[src/rtl/serial_add_ctrl.sv]
// Bit-serial adder controller: sequences an external 1-bit full-adder cell LSB-first.
// Optional signed-overflow output `ovf` is enabled by defining SERIAL_ADD_OVF_EN.
module serial_add_ctrl #(
  parameter int WIDTH = 8
) (
  input  logic             clk,
  input  logic             rst,
  input  logic             start,
  input  logic [WIDTH-1:0] a,
  input  logic [WIDTH-1:0] b,
  input  logic             ci,
  output logic             busy,
  output logic             done,
  output logic [WIDTH-1:0] sum,
  output logic             co,
  output logic             bit_a,
  output logic             bit_b,
  output logic             bit_ci,
  input  logic             bit_sum,
  input  logic             bit_co
`ifdef SERIAL_ADD_OVF_EN
  ,
  output logic             ovf
`endif
);

  localparam int CW = $clog2(WIDTH + 1);
  localparam logic [CW-1:0] LAST = CW'(WIDTH - 1);

  typedef enum logic [1:0] {IDLE, RUN, DONE} state_t;

  state_t           state, state_next;
  logic [WIDTH-1:0] a_sh, b_sh, acc, acc_next;
  logic [WIDTH:0]   shifted;
  logic [CW-1:0]    cnt;
  logic             carry;
  logic             accept, last;

  assign accept   = start && (state != RUN);
  assign last     = (state == RUN) && (cnt == LAST);
  assign shifted  = {bit_sum, acc};
  assign acc_next = WIDTH'(shifted >> 1);

  // Shift registers empty out after WIDTH shifts and carry is cleared at
  // completion, so the cell drives are zero outside RUN with no extra gating.
  assign bit_a  = a_sh[0];
  assign bit_b  = b_sh[0];
  assign bit_ci = carry;
  assign busy   = (state == RUN);
  assign done   = (state == DONE);

  always_ff @(posedge clk or posedge rst) begin
    if (rst) state <= IDLE;
    else     state <= state_next;
  end

  always_comb begin
    state_next = state;
    case (state)
      IDLE:    if (start) state_next = RUN;
      RUN:     if (last) state_next = DONE;
      DONE:    state_next = start ? RUN : IDLE;
      default: state_next = IDLE;
    endcase
  end

  always_ff @(posedge clk or posedge rst) begin
    if (rst) begin
      a_sh  <= '0;
      b_sh  <= '0;
      acc   <= '0;
      cnt   <= '0;
      carry <= 1'b0;
      sum   <= '0;
      co    <= 1'b0;
`ifdef SERIAL_ADD_OVF_EN
      ovf   <= 1'b0;
`endif
    end else if (accept) begin
      a_sh  <= a;
      b_sh  <= b;
      carry <= ci;
      cnt   <= '0;
      acc   <= '0;
    end else if (state == RUN) begin
      a_sh <= a_sh >> 1;
      b_sh <= b_sh >> 1;
      acc  <= acc_next;
      cnt  <= cnt + CW'(1);
      if (last) begin
        sum   <= acc_next;
        co    <= bit_co;
        carry <= 1'b0;
`ifdef SERIAL_ADD_OVF_EN
        ovf   <= carry ^ bit_co;
`endif
      end else begin
        carry <= bit_co;
      end
    end
  end

endmodule

[config.mk]
export PLATFORM = ihp-sg13g2
export DESIGN_NAME = serial_add_ctrl
export DESIGN_NICKNAME = d
export VERILOG_FILES = /design/src/rtl/serial_add_ctrl.sv
export SDC_FILE = /design/constraint.sdc
export NUM_CORES = 1
export LEC_CHECK = 0
export BUFFER_PORTS_ARGS = -buffer_cell sg13g2_buf_2
export CORE_MARGIN = 20
export CORE_UTILIZATION = 55
export DETAILED_ROUTE_END_ITERATION = 10
export PLACE_DENSITY = 0.86
export SETUP_SLACK_MARGIN = 0.05
export SLEW_MARGIN = 30
export SYNTH_ARGS = -nofsm -noshare
export SYNTH_HDL_FRONTEND = slang
export SYNTH_SLANG_ARGS = --single-unit
export TNS_END_PERCENT = 5
[constraint.sdc]
create_clock -name clk -period 2 [get_ports clk]
set_input_delay 0.2 -clock clk [delete_from_list [all_inputs] [get_ports clk]]
set_output_delay 0.2 -clock clk [all_outputs]
set_load 0.005 [all_outputs]
==> run metrics, run 1 <==
largest area contributor in the netlist dfrbpq_1; outcome complete, no violations; power per cell area 692 nW/µm²; maximum buffer depth of the clock tree 2; MaxCap Viol Count 0; leading cell type in the layout, fill and taps excluded dfrbpq_1; R2R Setup Slk 0.77 ns; vias per cell 6.12; via count 1,365; f_max 0.717 GHz; #FFs+latches synth 39; share of layout cells above drive strength 1 22.0%; Setup Buffers After CTS 0; cells on worst reg2reg path 5; Slew Limit Headroom 91.1%; YS warnings 1; Post-Syn Area 3210 µm²; first-pass GRT wire length 8960 µm; LEAKAGE 0.135 µW; startpoint class of the critical path register; most frequent CP cell buf_1; Worst Hold Class input pin to register; Antenna Nets Post-Route 0; Tcrit/Tclk final 69.8%; core region area 5450 µm²; endpoint of the worst hold path b_sh[7]; CP top delay family buffers and inverters; Hold Violations, Final 0; Worst Tran Pin Value 0.223 ns; reg2reg start state[1]; Final Slew Violations 0; most frequent cells in the layout dfrbpq_1, buf_2, nand2_1, o21ai_1, buf_1; Slowest cell on crit path dfrbpq_1; Nets 246; dominant cells by area after synthesis dfrbpq_1, o21ai_1, nand2_1, mux2_1, a21oi_1; Buf/Inv on CP 5; DRC errors left 0; die span in y 116 µm; crit path cell chain nand2b_2 > buf_1 > inv_2 > buf_1 > buf_1 > buf_2; All-Layer GR Usage 5.94%; Detailed Route Iter0 Violations 74; total grt overflow 0; initial core utilization 58.9%; RSZ-0062 raised after global routing no; worst r2r dst sum[6]; top cell type's share of synthesized area 59.5%; routed wire length 5580 µm; RePlAce Congestion 0.524; die width 116 µm; worst-skew pair later-pin latency 0.22 ns; number of global-route vias before repair 1,439; Setup TNS 0 ns; GR Util Metal3 8.91%; minimum clock period after layout 1.40 ns; synthesized area per cell 18.9 µm²; post-CTS sizing 0; clock-pin slew on the worst setup and hold paths 0.04 ns; Metal2 GRT Util 15.7%; setup violators final 0; WS Path Type register to output port; Synth Instances 170; Layout area overhead 14.2%; Max stage delay on crit path 0.18 ns; diode count 0; GRT Metal4 Usage 0%; I/O pins 36; synth unique cells 20; post-DP HPWL 4320 µm; DR pass1 iterations 4; Tap Cells 0; Num CTS Buffers 9; Clock Sinks 39; # rows 19; gr busiest metal Metal2; per-cell routed wire length 25.0 µm; arrival time worst endpoint 1.20 ns; hold_buf cts 0; Hold Startpoint b[7]; CP Capture Type output port; Power, Total 2540 µW; syn_nets 192; crit path max fanout 7; CTS tree built; max-fanout violation count 0; Seq/Total Area, Yosys 59.5%; initial antenna violation count 0; area of the die 13,500 µm²; # H-tree levels 3; root buffer cell buf_4; Min-Delay Path Depth 3; largest net degree at the start of global routing 9; port bufs 35; WP data required 1.80 ns; Layout Skew 0.00318 ns; peak supply drop 15.1 mV
-- report_power, final --
group / switching (µW) / internal, µW / total (µW)
Combinational: 292 / 291 / 583
Sequential: 124 / 1490 / 1610
Clock: 172 / 166 / 338
Total: 587 / 1950 / 2540
-- worst reg2reg max path, stage by stage (launching register included) --
cell and delay (ns):
dfrbpq_1 0.18, nand2b_2 0.15, buf_1 0.15, nor3_2 0.16, buf_1 0.25, mux2_1 0.23
-- cells in the mapped netlist --
| master | n |
|---|---|
| buf_8 | 2 |
| o21ai_1 | 26 |
| nand3b_1 | 4 |
| nor3_2 | 1 |
| nor2b_1 | 15 |
| buf_2 | 1 |
| nand2_1 | 26 |
| mux2_2 | 2 |
| dfrbpq_1 | 39 |
| inv_2 | 1 |
| nor3_1 | 1 |
| mux2_1 | 9 |
| buf_4 | 3 |
| nand2b_2 | 1 |
| nand3_1 | 3 |
| a21oi_1 | 16 |
| nand2b_1 | 10 |
| inv_1 | 3 |
| xnor2_1 | 1 |
| buf_1 | 6 |
-- through the flow --
stage | util, % | hold slack, ns | setup WS [ns] | cell area (µm²) | instances
after floorplan | - | 0.260 | 0.913 | 3210 | 170
after global placement | 64.8 | 0.269 | 0.851 | 3530 | 213
after detailed placement | 64.8 | 0.277 | 0.788 | 3530 | 213
after CTS | 67.3 | 0.145 | 0.610 | 3670 | 223
after global routing | 67.3 | 0.148 | 0.513 | 3670 | 223
final | 67.3 | 0.157 | 0.604 | 3670 | 223
-- worst max path at each step --
stage | endpoint | startpoint | slack, ns | cells after the start
2_1_floorplan | a_sh[0] | rst | 0.91 | 1
3_3_place_gp | sum[7] | state[1] | 0.85 | 5
3_5_place_dp | sum[7] | state[1] | 0.79 | 5
4_1_cts | busy | state[1] | 0.61 | 6
5_1_grt | busy | state[1] | 0.51 | 6
6_report | busy | state[1] | 0.60 | 6
-- final cells by class --
class | instances | area [µm²]
inverters | 4 | 23.6
clock inverters | 1 | 5.44
multi-input cells | 115 | 1130
fillers | 255 | 1780
clock buffers | 9 | 131
repair buffers | 55 | 463
flip-flops and latches | 39 | 1910
-- layer usage --
layer	vias up	routed length, µm
Metal1	706	-
Metal2	629	3190
Metal3	30	2300
Metal4	0	97
Metal5	-	0
-- logic make-up (layout without fill, tap and decap cells) --
group	after synthesis	count (layout)	synth area share [%]
multiplexers	11	11	6.33
buffers and inverters	16	69	5.20
AND/OR/NAND/NOR	61	61	16.6
XOR/XNOR	1	1	0.452
AO/OA/AOI/OAI	42	42	11.9
flip-flops	39	39	59.5
-- registers in the layout (all words and copies together) (netlist names) --
signal,cells
a_sh,8
acc,7
b_sh,8
bit_ci,1
cnt,4
co,1
state,2
sum,8
Power figures use the tool's default switching activity.
==> run 2, diff against run 1 <==
--- a/config.mk
+++ b/config.mk
@@ -5,11 +5,12 @@
 export SDC_FILE = /design/constraint.sdc
 export NUM_CORES = 1
 export LEC_CHECK = 0
+export ABC_AREA = 1
 export BUFFER_PORTS_ARGS = -buffer_cell sg13g2_buf_2
 export CORE_MARGIN = 20
-export CORE_UTILIZATION = 55
+export CORE_UTILIZATION = 49
 export DETAILED_ROUTE_END_ITERATION = 10
-export PLACE_DENSITY = 0.86
+export PLACE_DENSITY = 0.82
 export SETUP_SLACK_MARGIN = 0.05
 export SLEW_MARGIN = 30
 export SYNTH_ARGS = -nofsm -noshare
==> constraint.sdc (replaced) <==
create_clock -name clk -period 1.25 [get_ports clk]
set_input_delay 0.125 -clock clk [delete_from_list [all_inputs] [get_ports clk]]
set_output_delay 0.125 -clock clk [all_outputs]
set_load 0.005 [all_outputs]
==> run 2 against run 1 <==
  * Register-to-register slack got worse by 0.47 ns
  * Sequential power rose by 58%
  * Critical endpoint unchanged
  * Largest power group unchanged
  * Setup slack got worse by 0.42 ns
  * Via count fell by 5.9%
  * Clock skew barely moved
==> run metrics, run 2 <==
outcome complete, no violations; NetSw 905 µW (+54%); switching share of power 23.1% (-0.075 points); Worst Tran Pin Value 0.222 ns (-0.00160 ns); f_max 0.935 GHz; core region area 5990 µm² (+9.9%); Slowest cell on crit path dfrbpq_1; most frequent cells after synthesis nand2_1, dfrbpq_1, o21ai_1; max-fanout violation count 0 (unchanged); crit path cell chain nand2_2 > inv_4 > buf_1 > buf_2 > buf_2; Power, Total 3920 µW (+55%); sequential power share 64.9% (+1.2 points); Num CTS Buffers 9 (unchanged); # H-tree levels 3 (unchanged); count leader, synth nand2_1; initial core utilization 52.2% (-6.8 points); Primary FF master, synth dfrbpq_1; WS Path Type register to output port; area of placed instances 3450 µm² (-2.4%); post-DP HPWL 3960 µm (-8.4%); Detailed Route Iter0 Violations 34 (-54%); most frequent cells in the layout nand2_1, dfrbpq_1, buf_2; synthesized area per cell 16.8 µm² (-11%); Setup TNS 0 ns (unchanged); total grt overflow 0 (unchanged); share of layout cells above drive strength 1 21.9% (-0.072 points); leading cell type in the layout, fill and taps excluded nand2_1; initial antenna violation count 0 (unchanged); dominant cells by area after synthesis dfrbpq_1, nand2_1, o21ai_1, nand3_1, inv_1; Nets 265 (+7.7%); number of global-route vias before repair 1,303 (-9.5%); Layout Skew 0.00309 ns (-0.0000838 ns); DR pass1 iterations 4 (unchanged); die span in y 120 µm (+3.0%); # rows 20 (+1); DRC errors left 0 (unchanged); synth unique cells 16 (-20%); CP top delay family buffers and inverters; Non-Filler Instances 242 (+8.5%); clock-pin slew on the worst setup and hold paths 0.04 ns (about the same); Clock Sinks 39 (unchanged); peak supply drop 10.0 mV (-34%); MaxCap Viol Count 0 (unchanged); Clock power frac 13.4% (about the same); Worst Hold Class input pin to register; biggest regs a_sh: 8 flops, b_sh: 8 flops, sum: 8 flops; Synth Instances 186 (+9.4%); setup violators final 0 (unchanged); Slew Limit Headroom 91.2% (about the same); per-cell routed wire length 20.6 µm (-18%); diode count 0 (unchanged); largest net degree at the start of global routing 9 (unchanged); crit path max fanout 6 (-1); #FFs+latches synth 39 (unchanged); die width 120 µm (+3.0%); CTS tree built; design area 3580 µm² (-2.2%); Buf/Inv on CP 4 (-1); Max stage delay on crit path 0.20 ns (+0.02 ns); I/O pins 36 (unchanged); Layout area overhead 14.8%; power per cell area 1090 nW/µm² (+58%); Place WS 0.296 ns (-0.492 ns); Seq/Total Area, Yosys 61.2% (+1.7 points); RePlAce Congestion 0.501 (-4.4%); area of the die 14,400 µm² (+6.0%); via count 1,284 (-5.9%); RSZ-0062 raised after global routing no; CP Capture Type output port; most frequent CP cell buf_2; worst-skew pair later-pin latency 0.22 ns (about the same); minimum clock period after layout 1.07 ns; internal power 3020 µW (+55%); combinational power share 21.7% (-1.3 points); vias per cell 5.31 (-13%); syn_nets 208 (+8.3%); root buffer cell buf_4; LEAKAGE 0.168 µW (+24%); Final Slew Violations 0 (unchanged); routed wire length 4980 µm (-11%); first-pass GRT wire length 7870 µm (-12%); All-Layer GR Usage 5.16% (-0.78 points); largest area contributor in the netlist dfrbpq_1; maximum buffer depth of the clock tree 2 (unchanged); Tcrit/Tclk final 85.6%; YS warnings 1 (unchanged); Antenna Nets Post-Route 0 (unchanged); Hold Violations, Final 0 (unchanged); arrival time worst endpoint 0.94 ns (-0.26 ns); Post-Syn Area 3120 µm² (-2.7%); port bufs 35 (unchanged); dpl cells 232 (+8.9%); top cell type's share of synthesized area 61.2% (+1.7 points); Setup WS post-layout 0.180 ns (-0.424 ns); WP data required 1.12 ns (-0.68 ns); Tap Cells 0 (unchanged); startpoint class of the critical path register
-- run 2: cells by family after synthesis --
| family | count (synthesis) | share of synthesized area, % |
|---|---|---|
| and+or+nand+nor | 93 | 23.2 |
| AOI/OAI and AO/OA | 26 | 7.55 |
| DFF | 39 | 61.2 |
| buffers and inverters | 28 | 8.02 |
-- run 2: layout make-up --
type / instances / area [µm²]
multi-input cells: 119 / 962
inverters: 20 / 118
fillers: 321 / 2400
repair buffers: 54 / 457
clock inverters: 1 / 5.44
flip-flops and latches: 39 / 1910
clock buffers: 9 / 131
-- run 2: worst min-delay path, stage by stage --
cell and delay (ns):
buf_2 0.06, nand2_1 0.03, o21ai_1 0.05
-- run 2: power by group through the flow --
stage	Clock, µW	Sequential, µW	Combinational, µW
CTS	538	2550	866
global placement	0	2550	836
finish	527	2540	851
global route	590	2580	970
detailed placement	0	2570	857
floorplan	0	2530	623
-- run 2: path summary, 6_finish.rpt --
check	slack (ns)	startpoint	cells past startpoint	to
min in group asynchronous	0.20	rst	2	cnt[2]
hold reg to reg	0.29	acc[1]	2	acc[1]
setup reg to reg	0.30	cnt[0]	5	sum[2]
hold / removal	0.07	a[7]	3	a_sh[7]
setup / recovery	0.18	state[0]	5	busy
max in group asynchronous	0.76	rst	3	sum[1]
-- run 2: through the flow --
stage / hold WS, ns / utilization, %
after floorplan: 0.224 / -
after global placement: 0.280 / 57.5
after detailed placement: 0.283 / 57.5
after CTS: 0.0694 / 59.8
after global routing: 0.0649 / 59.8
final: 0.0732 / 59.8
-- run 2: timing repair --
item                                    CTS  global route
resized for setup                         0             1
setup buffers                             0             0
endpoints found under the setup margin    0             1
hold buffers                              0             0
-- run 2: metal layers --
metal	wire, µm	vias to the layer above	share of wire [%]	GRT usage (%)
Metal1	-	728	-	-
Metal2	2860	534	57	13.7
Metal3	2040	22	41	7.74
Metal4	78	0	1.6	0
Metal5	0	-	0	0
==> run 3, diff against run 2 <==
--- a/config.mk
+++ b/config.mk
@@ -6,11 +6,11 @@
 export NUM_CORES = 1
 export LEC_CHECK = 0
 export ABC_AREA = 1
-export BUFFER_PORTS_ARGS = -buffer_cell sg13g2_buf_2
 export CORE_MARGIN = 20
-export CORE_UTILIZATION = 49
+export CORE_UTILIZATION = 54
 export DETAILED_ROUTE_END_ITERATION = 10
-export PLACE_DENSITY = 0.82
+export DONT_BUFFER_PORTS = 1
+export PLACE_DENSITY = 0.81
 export SETUP_SLACK_MARGIN = 0.05
 export SLEW_MARGIN = 30
 export SYNTH_ARGS = -nofsm -noshare
==> run 3 against run 2 <==
  * Register-to-register slack got worse by 0.02 ns
  * Hold slack worse by 0.049 ns
  * Largest cell class unchanged
  * Final area is 7.9% lower
  * Critical endpoint unchanged
  * Highest routed layer unchanged
  * Sequential share of layout area grew 4.6 points
  * Count of clock-buffer cells in the layout is the same
  * Clock power fell by 1%
==> run metrics, run 3 (synthesized netlist as in run 2, its figures left out) <==
# H-tree levels 3 (unchanged); initial core utilization 57.3% (+5.2 points); Hold Startpoint b[5]; crit path cell chain nand2_2 > inv_4 > buf_1 > buf_1; startpoint class of the critical path register; largest net degree at the start of global routing 9 (unchanged); RSZ-0062 raised after global routing no; R2R Setup Slk 0.28 ns (-0.02 ns); reg2reg start cnt[0]; minimum clock period after layout 1.04 ns (-0.0315 ns); CP Depth 4 (-1); max-fanout violation count 0 (unchanged); I/O pins 36 (unchanged); leading cell type in the layout, fill and taps excluded nand2_1; per-cell routed wire length 23.1 µm (+12%); f_max 0.963 GHz (+3.0%); gr busiest metal Metal2; DR pass1 iterations 4 (unchanged); clock-pin slew on the worst setup and hold paths 0.04 ns (about the same); GR Util Metal3 8.78% (+1.0 points); MaxCap Viol Count 0 (unchanged); setup violators final 0 (unchanged); # rows 19 (-5.0%); Metal2 GRT Util 13.5% (-0.21 points); first-pass GRT wire length 8030 µm (+2.0%); Setup TNS 0 ns (unchanged); die span in y 116 µm (-3.2%); Num CTS Buffers 9 (unchanged); outcome complete, no violations; most frequent CP cell buf_1; die width 116 µm (-3.2%); total grt overflow 0 (unchanged); Min-Delay Path Depth 2 (-1); CTS tree built; crit path max fanout 8 (+2); DRC errors left 0 (unchanged); area of the die 13,500 µm² (-6.2%); peak supply drop 16.3 mV (+63%); root buffer cell buf_4; worst r2r dst sum[2]; Critical Path Source state[0]; vias per cell 5.75 (+8.4%); GRT Metal4 Usage 0% (unchanged); share of layout cells above drive strength 1 8.17% (-14 points); port bufs 0 (-100%); Layout Skew 0.00374 ns (+0.000646 ns); endpoint of the worst hold path b_sh[5]; maximum buffer depth of the clock tree 2 (unchanged); worst-skew pair later-pin latency 0.22 ns (about the same); initial antenna violation count 0 (unchanged); Slowest cell on crit path dfrbpq_1; power per cell area 1150 nW/µm² (+4.8%); post-DP HPWL 3800 µm (-4.1%); Clock Sinks 39 (unchanged); Power, Total 3780 µW (-3.5%); # fillers 286 (-11%); Detailed Route Iter0 Violations 38 (+12%); CP top delay family buffers and inverters; via count 1,196 (-6.9%); Worst Tran Pin Value 0.233 ns (+0.0111 ns); RePlAce Congestion 0.530 (+5.9%); Slew Limit Headroom 90.7% (-0.44 points); Antenna Nets Post-Route 0 (unchanged); arrival time worst endpoint 0.91 ns (-0.03 ns); biggest regs a_sh: 8 flops, b_sh: 8 flops, sum: 8 flops; WS Path Type register to output port; Buf/Inv on CP 3 (-1); diode count 0 (unchanged); routed wire length 4800 µm (-3.6%); Final Slew Violations 0 (unchanged); Layout area overhead 5.64%; Tap Cells 0 (unchanged); Nets 231 (-13%); Hold Violations, Final 0 (unchanged); most frequent cells in the layout nand2_1, dfrbpq_1, o21ai_1; core region area 5450 µm² (-9.0%); WP data required 1.12 ns (about the same); Tcrit/Tclk final 83.0% (-2.5 points); All-Layer GR Usage 5.42% (+0.26 points); LEAKAGE 0.151 µW (-10%); Max stage delay on crit path 0.21 ns (about the same); CP Capture Type output port; cells on worst reg2reg path 5 (unchanged); number of global-route vias before repair 1,315 (+0.92%); Worst Hold Class input pin to register
[run 3: cell count changes in the layout (fill, tap and decap cells not counted)]
cell	delta
buf_1	-1
dlygate4sd3_1	+3
buf_2	-36
[run 3: report_power, final]
group / switching (µW) / internal, µW / total (µW)
clock: 255 / 266 / 520
sequential: 184 / 2380 / 2570
combinational: 428 / 265 / 693
[run 3: final cells by class]
type	instances	area, µm²	share of cell area [%]
clock buffers	9	131	3.96
clock inverters	1	5.44	0.165
inverters	20	118	3.58
multi-input cells	119	962	29.2
flip-flops and latches	39	1910	57.9
repair buffers	20	172	5.23
[run 3: worst max path at each step]
stage               to  slack, ns
2_1_floorplan  a_sh[0]       0.24
3_3_place_gp    sum[3]       0.33
3_5_place_dp    sum[2]       0.30
4_1_cts           busy       0.20
5_1_grt           busy       0.11
6_report          busy       0.21
[run 3: routing by layer]
| metal | share of wire [%] | vias to the layer above | wire [µm] |
|---|---|---|---|
| Metal5 | 0 | - | 0 |
| Metal2 | 54 | 525 | 2570 |
| Metal1 | - | 662 | - |
| Metal3 | 45 | 9 | 2160 |
| Metal4 | 1.5 | 0 | 70 |
[run 3: repair_timing]
item                                   CTS  global route
setup buffers                            0             0
endpoints found under the hold margin    2             1
hold buffers                             2             1
resized for setup                        0             0
[run 3: stage by stage]
stage          cell area, µm²  instances  utilization, %  setup WS [ns]  hold WS [ns]
2_1_floorplan            3120        186               -          0.238         0.224
3_3_place_gp             3110        195            57.2          0.332         0.229
3_5_place_dp             3110        195            57.2          0.300         0.234
4_1_cts                  3280        207            60.3          0.202       0.00128
5_1_grt                  3300        208            60.6          0.112       0.00948
6_report                 3300        208            60.6          0.212        0.0238
